$ cat src/rtl/mem_bus_ctrl.sv
// MEM-stage bus controller: decodes loads/stores into N_CH peripheral windows with ready/timeout.
// Latency: hit = 2 cycles + wait states (bounded by TIMEOUT), decode miss = 1 cycle.
// Backpressure: pipeline stall held until the one-cycle response; slow peripherals add wait states.
module mem_bus_ctrl #(
    parameter int                    DATA_WIDTH = 32,
    parameter int                    ADDR_WIDTH = 32,
    parameter int                    N_CH       = 4,
    parameter logic [ADDR_WIDTH-1:0] BASE_ADDR  = 32'h1001_0000,
    parameter int                    REGION_LSB = 16,
    parameter int                    CH_LSB     = 12,
    parameter int                    TIMEOUT    = 15
) (
    input  logic                       clk,
    input  logic                       reset,
    input  logic                       req_valid,
    input  logic                       req_write,
    input  logic [ADDR_WIDTH-1:0]      req_addr,
    input  logic [DATA_WIDTH-1:0]      req_wdata,
    output logic                       stall,
    output logic                       rsp_valid,
    output logic [DATA_WIDTH-1:0]      rsp_rdata,
    output logic                       rsp_err,
    output logic [7:0]                 err_cnt,
    output logic [N_CH-1:0]            ch_sel,
    output logic                       ch_we,
    output logic [CH_LSB-1:0]          ch_addr,
    output logic [DATA_WIDTH-1:0]      ch_wdata,
    input  logic [N_CH*DATA_WIDTH-1:0] ch_rdata,
    input  logic [N_CH-1:0]            ch_ready
);

    localparam int CH_BITS = $clog2(N_CH);
    localparam int CNT_W   = (TIMEOUT > 1) ? $clog2(TIMEOUT) : 1;
    localparam logic [CNT_W-1:0] CNT_LAST = CNT_W'(TIMEOUT - 1);

    typedef enum logic [1:0] {
        ST_IDLE   = 2'd0,
        ST_ACCESS = 2'd1,
        ST_RESP   = 2'd2
    } state_t;

    state_t             state;
    logic [CNT_W-1:0]   tmo_cnt;

    logic [CH_BITS-1:0] req_ch;
    logic               region_hit;
    logic               ch_hit;
    logic               dec_hit;
    logic [N_CH-1:0]    req_onehot;

    logic               sel_ready;
    logic [DATA_WIDTH-1:0] sel_rdata;

    assign req_ch     = req_addr[CH_LSB +: CH_BITS];
    assign region_hit = (req_addr[ADDR_WIDTH-1:REGION_LSB] == BASE_ADDR[ADDR_WIDTH-1:REGION_LSB]);
    // Only matters when N_CH is not a power of two.
    assign ch_hit     = (32'(req_ch) < 32'(N_CH));
    assign dec_hit    = region_hit && ch_hit;
    assign req_onehot = N_CH'(1) << req_ch;

    // ch_sel is one-hot during ACCESS, so it masks out stray ready/data from other channels.
    assign sel_ready = |(ch_sel & ch_ready);

    always_comb begin
        sel_rdata = '0;
        for (int k = 0; k < N_CH; k++) begin
            if (ch_sel[k]) begin
                sel_rdata = sel_rdata | ch_rdata[k*DATA_WIDTH +: DATA_WIDTH];
            end
        end
    end

    // Gated with reset so the pipeline is released the instant reset asserts.
    assign stall = reset && (((state == ST_IDLE) && req_valid) || (state == ST_ACCESS));

    always_ff @(posedge clk or negedge reset) begin
        if (!reset) begin
            state     <= ST_IDLE;
            tmo_cnt   <= '0;
            rsp_valid <= 1'b0;
            rsp_rdata <= '0;
            rsp_err   <= 1'b0;
            err_cnt   <= 8'h00;
            ch_sel    <= '0;
            ch_we     <= 1'b0;
            ch_addr   <= '0;
            ch_wdata  <= '0;
        end else begin
            case (state)
                ST_IDLE: begin
                    if (req_valid) begin
                        if (dec_hit) begin
                            state    <= ST_ACCESS;
                            ch_sel   <= req_onehot;
                            ch_we    <= req_write;
                            ch_addr  <= req_addr[CH_LSB-1:0];
                            ch_wdata <= req_wdata;
                            tmo_cnt  <= '0;
                        end else begin
                            state     <= ST_RESP;
                            rsp_valid <= 1'b1;
                            rsp_err   <= 1'b1;
                            rsp_rdata <= '0;
                        end
                    end
                end

                ST_ACCESS: begin
                    if (sel_ready) begin
                        state     <= ST_RESP;
                        ch_sel    <= '0;
                        ch_we     <= 1'b0;
                        rsp_valid <= 1'b1;
                        rsp_err   <= 1'b0;
                        rsp_rdata <= ch_we ? '0 : sel_rdata;
                    end else if (tmo_cnt == CNT_LAST) begin
                        state     <= ST_RESP;
                        ch_sel    <= '0;
                        ch_we     <= 1'b0;
                        rsp_valid <= 1'b1;
                        rsp_err   <= 1'b1;
                        rsp_rdata <= '0;
                    end else begin
                        tmo_cnt <= tmo_cnt + 1'b1;
                    end
                end

                ST_RESP: begin
                    state     <= ST_IDLE;
                    rsp_valid <= 1'b0;
                    if (rsp_err && (err_cnt != 8'hFF)) begin
                        err_cnt <= err_cnt + 8'h01;
                    end
                end

                default: begin
                    state <= ST_IDLE;
                end
            endcase
        end
    end

endmodule

$ cat config.mk
export PLATFORM = asap7
export DESIGN_NAME = mem_bus_ctrl
export DESIGN_NICKNAME = d
export VERILOG_FILES = /design/src/rtl/mem_bus_ctrl.sv
export SDC_FILE = /design/constraint.sdc
export NUM_CORES = 1
export LEC_CHECK = 0
export BUFFER_PORTS_ARGS = -buffer_cell BUFx4_ASAP7_75t_R
export CORE_MARGIN = 1.2
export CORE_UTILIZATION = 45
export CORNER = TC
export DETAILED_ROUTE_END_ITERATION = 7
export PLACE_DENSITY = 0.78
export REMOVE_ABC_BUFFERS = 1
export SYNTH_ARGS = -nofsm -noshare
export SYNTH_HDL_FRONTEND = slang
export SYNTH_SLANG_ARGS = --single-unit
$ cat constraint.sdc
# times in ps, capacitances in fF
create_clock -name clk -period 310 [get_ports clk]
set_input_delay 31 -clock clk [delete_from_list [all_inputs] [get_ports clk]]
set_output_delay 31 -clock clk [all_outputs]
set_load 2 [all_outputs]
-- Yosys cells after proc, flatten, opt, wreduce, memory -nomap -nowiden
Cells that the tools add are included.
- register bits after elaboration: 97
- bits of input ports: 200
- output and inout bits: 92
- word-level logic and storage cells: 80
- add/subtract/negate cells: 2
- equality and inequality tests: 11
- shift operators: 1
- mux-type cells: 37
- bitwise gates (word level): 4
- reductions and logical operators: 15
- operators with widths (operator ; number):
    $mux 32 ; 9
    $or 32x32->32 ; 3
    $pmux 32 s2 ; 1
    $mux 4 ; 8
    $eq 16x13->1 const B ; 1
    $pmux 4 s2 ; 2
    $reduce_and 4->1 ; 3
    $ne 2x2->1 const B ; 5
    $mux 1 ; 9
    $add 8x1->8 const B ; 1
    $mux 2 ; 4
    $ne 8x8->1 const B ; 1
    $reduce_and 5->1 ; 1
    $add 4x1->4 const B ; 1
    $and 4x4->4 ; 1
    $eq 4x4->1 const B ; 1
    $pmux 1 s2 ; 2
    $pmux 2 s2 ; 1
    $reduce_and 2->1 ; 2
    $reduce_or 4->1 ; 1
    $shl 1x2->4 const A ; 1
    $logic_and 1x1->1 ; 3
    $ne 3x2->1 const B ; 1
    $pmux 1 s3 ; 1
    other kinds (7) ; 7

-- Depth between registers and ports, before layout
- depth in word-level cells: 10
- gate-level depth with buffers: 7
- depth with buffers taken out: 5

-- Worst setup path after synthesis
Ideal clock, no wire load.
- path kind: reg2reg
- from: register state[0]
- to: register rsp_rdata[0]
- setup time: 26.8 ps
- arrival: 263.3 ps
- data required time: 283.2 ps
- path slack: 19.9 ps
- stages on the path, launching flop included: 8
- buffers on the path: 2
- clock period less this slack: 290.1 ps
- cells stage by stage: DFFASRHQNx1 BUFx2 INVx1 AND2x2 AND4x1 NOR3x2 BUFx3 OAI22x1
- word-level cells in the longest chain between the ends: 3
- elaborated cells on any way between the ends: 8
- classes of those cells: eq/ne (4); mux (1); reduce/logical (3)
- ends and longest elaborated chain (what ; RTL line ; RTL):
    start: declaration ; 42 ; state_t state;
    start signal: assignment ; 78 ; state <= ST_IDLE;
    start signal: assignment ; 93 ; state <= ST_ACCESS;
    start signal: assignment ; 100 ; state <= ST_RESP;
    $eq 2x1->1 / $logic_not 2->1 (equally long branches) ; 89 ; case (state)
    $ne 3x2->1 (no source line), or another cell as far along ; - ;
    $reduce_and 4->1 (no source line) ; - ;
    end signal: assignment ; 115 ; rsp_rdata <= ch_we ? '0 : sel_rdata;
    end: declaration ; 21 ; output logic [DATA_WIDTH-1:0] rsp_rdata,
Parallel ways exist; a longest one is shown, timed or not.
A chain may end at the register's enable or synchronous reset.

-- Worst setup path after layout
Same ends and word-level chain as after synthesis.

==> flow_summary.toml <==
[logic_synthesis]
synth_comb_area_leader = "compound AO/OA/AOI/OAI gates"
synth_area_leaders = "DFFASRHQNx1 (47%), INVx1 (7.7%), AO221x1 (6.6%), OAI22x1 (6.0%), AO22x1 (5.4%)"
synth-xor-area-share = 0.00826
yosys_warnings = 1
ys_ff_latch = 97
synthesis.area_um2 = 77.7
synthAdderAreaFrac = 0
yosysSeqAreaShare = 0.473
synthCells = 530
synth_simple_gate_area_frac = 0.137
synth_compound_area_frac = 0.264
yosysUniqueCellTypes = 31
syn_avg_cell_area_um2 = 0.147
synth_top_area_frac = 0.473
synth_top_area_cell = "DFFASRHQNx1"

[clock_network]
ctsRootBufferMaster = "BUFx4"
clkTransAtPathRegs_ps = 31
cts_tree = "built"
cts_setup_buffers = 0
clock_path_buffers = 2
cts_hold_buf = 47
cts_htree_levels = 3
numCtsBuffers = 9
clk_latency_ps = 67
ctsResizeCount = 0
cts_num_sinks = 97

[place]
dp.final_hpwl_um = 1760
io_buffers = 289
pre_cts_ws_ps = -1.89
gp_congestion = 0.579
postPlaceCellArea_um2 = 113

[drt]
totalWireLength_um = 2200
dr.pass1.iters = 4
wl_per_cell_um = 2.08
viasPerCell = 6.45
drt-initial-drc-count = 186
vias = 6822
drt.antenna.violating_nets = 0
drcViolationCount = 0

[finish]
final_core_util = 0.696
final_net_count = 1156
antenna_cells = 0
area_delta_synth_final_pct = 51.7
design_area_um2 = 118
drive_gt1_frac = 0.490

[die]
die_w_um = 15.5
initial_core_util = 0.459
rows = 48
die-area_um2 = 242
die_h_um = 15.5
core_region_area_um2 = 169
pin_count = 292

[sta]
holdWs_ps = 4.97
setup-violations-final = 0
skew_ps = 6.38
maxSlewHeadroom = 0.392
drv_slew = 0
hold_viol = 0
tightest_slew_ps = 195
clock.fmax_mhz = 3410
min_period_over_period = 0.947
rsz0062_at_grt = "no"
final.min_clock_period_ps = 294
fin_ws_ps = 16.4

[setup_path]
startpoint_type = "flop"
reg2reg_slack_ps = 16
crit_buf_inv = 2
crit_arrival_ps = 337
crit_end = "rsp_rdata[0]"
crit_chain = "INVx1 > AND2x2 > AND4x1 > NOR3x2 > BUFx6f > OAI22x1"
critPathLaunch = "state[0]"
crit_required_ps = 353
max_stage_delay_ps = 66
cp_slowest_cell = "DFFASRHQNx1"
crit-reg2reg-capture = "rsp_rdata[0]"
cp.depth = 6
critPathKind = "reg -> reg"
reg2reg_depth = 6
rr_startpoint = "state[0]"
crit_fanout = 24
path_delay_family = "simple AND/OR/NAND/NOR gates"
end_kind = "flop"

[flow_run]
cap_viol_max_count = 0

[power]
peakVddDrop_mv = 2.16
p_per_area_mw_per_mm2 = 5690
power.leakage_nw = 108

[outcome]
status = "complete, no violations"

[grt]
grt_pass1_vias = 6653
grt_max_degree = 60
gr-total-overflow = 0
grt_pass1_wl_um = 3460
grtUsageTotal = 0.110

[hold_path]
hold_path_class = "in -> reg"
==> cell usage in the layout (no fill, tap or decap), types with 10 or more instances in the layout <==
cell type	instances
AND2x2	26
AND2x4	23
AO21x2	40
AO221x1	35
AO22x1	32
BUFx2	47
BUFx3	10
BUFx4	298
DFFASRHQNx1	97
INVx1	137
OAI22x1	32
OR4x1	11
TIEHIx1	97
==> worst register-to-register path: stages (launching register included) <==
cell         delay (ps)
DFFASRHQNx1          66
INVx1                23
AND2x2               40
AND4x1               47
NOR3x2               26
BUFx6f               38
OAI22x1              32
==> cell type report <==
class / instances / area (um^2)
fillers: 862 / 51.5
flip-flops and latches: 97 / 36.8
repair buffers: 350 / 34.4
multi-input cells: 264 / 31.8
inverters: 137 / 5.99
tie cells: 97 / 4.24
well taps: 96 / 2.80
clock buffers: 12 / 1.50
clock inverters: 4 / 0.394
==> sequential cells by signal, summed over array words and instances (netlist names) <==
signal / flops
ch_wdata: 32
rsp_rdata: 32
ch_we: 1
rsp_valid: 1
rsp_err: 1
tmo_cnt: 4
ch_sel: 4
state: 2
ch_addr: 12
err_cnt: 8
==> metal layers <==
metal	up-vias	global-route usage	wire length, um
M4	110	0.0747	392
M5	2	0.0391	112
M6	0	0	0
M7	-	0	0
M3	612	0.196	939
M1	2538	-	-
M2	3560	0.235	752
==> how the worst min path moves through the flow <==
stage | startpoint | to | slack (ps) | cells past startpoint
floorplan | reset | ch_addr[0] | 10 | 0
global placement | reset | ch_wdata[25] | 52 | 1
detailed placement | reset | ch_wdata[25] | 52 | 1
CTS | req_wdata[13] | ch_wdata[13] | 3 | 3
global route | req_wdata[15] | ch_wdata[15] | 0.09 | 3
finish | req_wdata[15] | ch_wdata[15] | 5 | 3
==> synth_stat cells <==
library cell	number
AND2x2	26
AND2x4	23
AND3x1	5
AND4x1	2
AND5x1	2
AO21x1	7
AO21x2	40
AO221x1	35
AO22x1	32
AOI22x1	2
BUFx12f	4
BUFx2	23
BUFx3	3
BUFx6f	1
DFFASRHQNx1	97
INVx1	137
NAND2x1	6
NAND3x1	1
NOR2x1	9
NOR3x1	1
NOR3x2	1
OA211x2	4
OA21x2	6
OAI21x1	4
OAI22x1	32
OR2x2	1
OR3x1	6
OR4x1	11
OR5x1	4
TIEHIx1	1
XNOR2x2	4
==> power breakdown <==
part / internal [W] / leakage, nW / switching, W
Sequential: 0.000232 / 14.0 / 0.0000121
Clock: 0.0000980 / 2.41 / 0.000128
Combinational: 0.000121 / 91.1 / 0.0000800
==> per-stage QoR <==
step,std cells,setup TNS (ps),total power (W)
global placement,994,0,0.000439
floorplan,595,-5920,0.000330
CTS,1057,0,0.000674
finish,1057,0,0.000671
detailed placement,994,-13.0,0.000442
global route,1057,0,0.000696
==> logic make-up (layout without fill, tap and decap cells) <==
group / Yosys count / in the layout
flip-flops: 97 / 97
XOR/XNOR: 4 / 4
buffers and inverters: 168 / 503
AO/OA/AOI/OAI: 162 / 162
other: 1 / 97
AND/OR/NAND/NOR: 98 / 98
(Power assumes the default switching activity.)
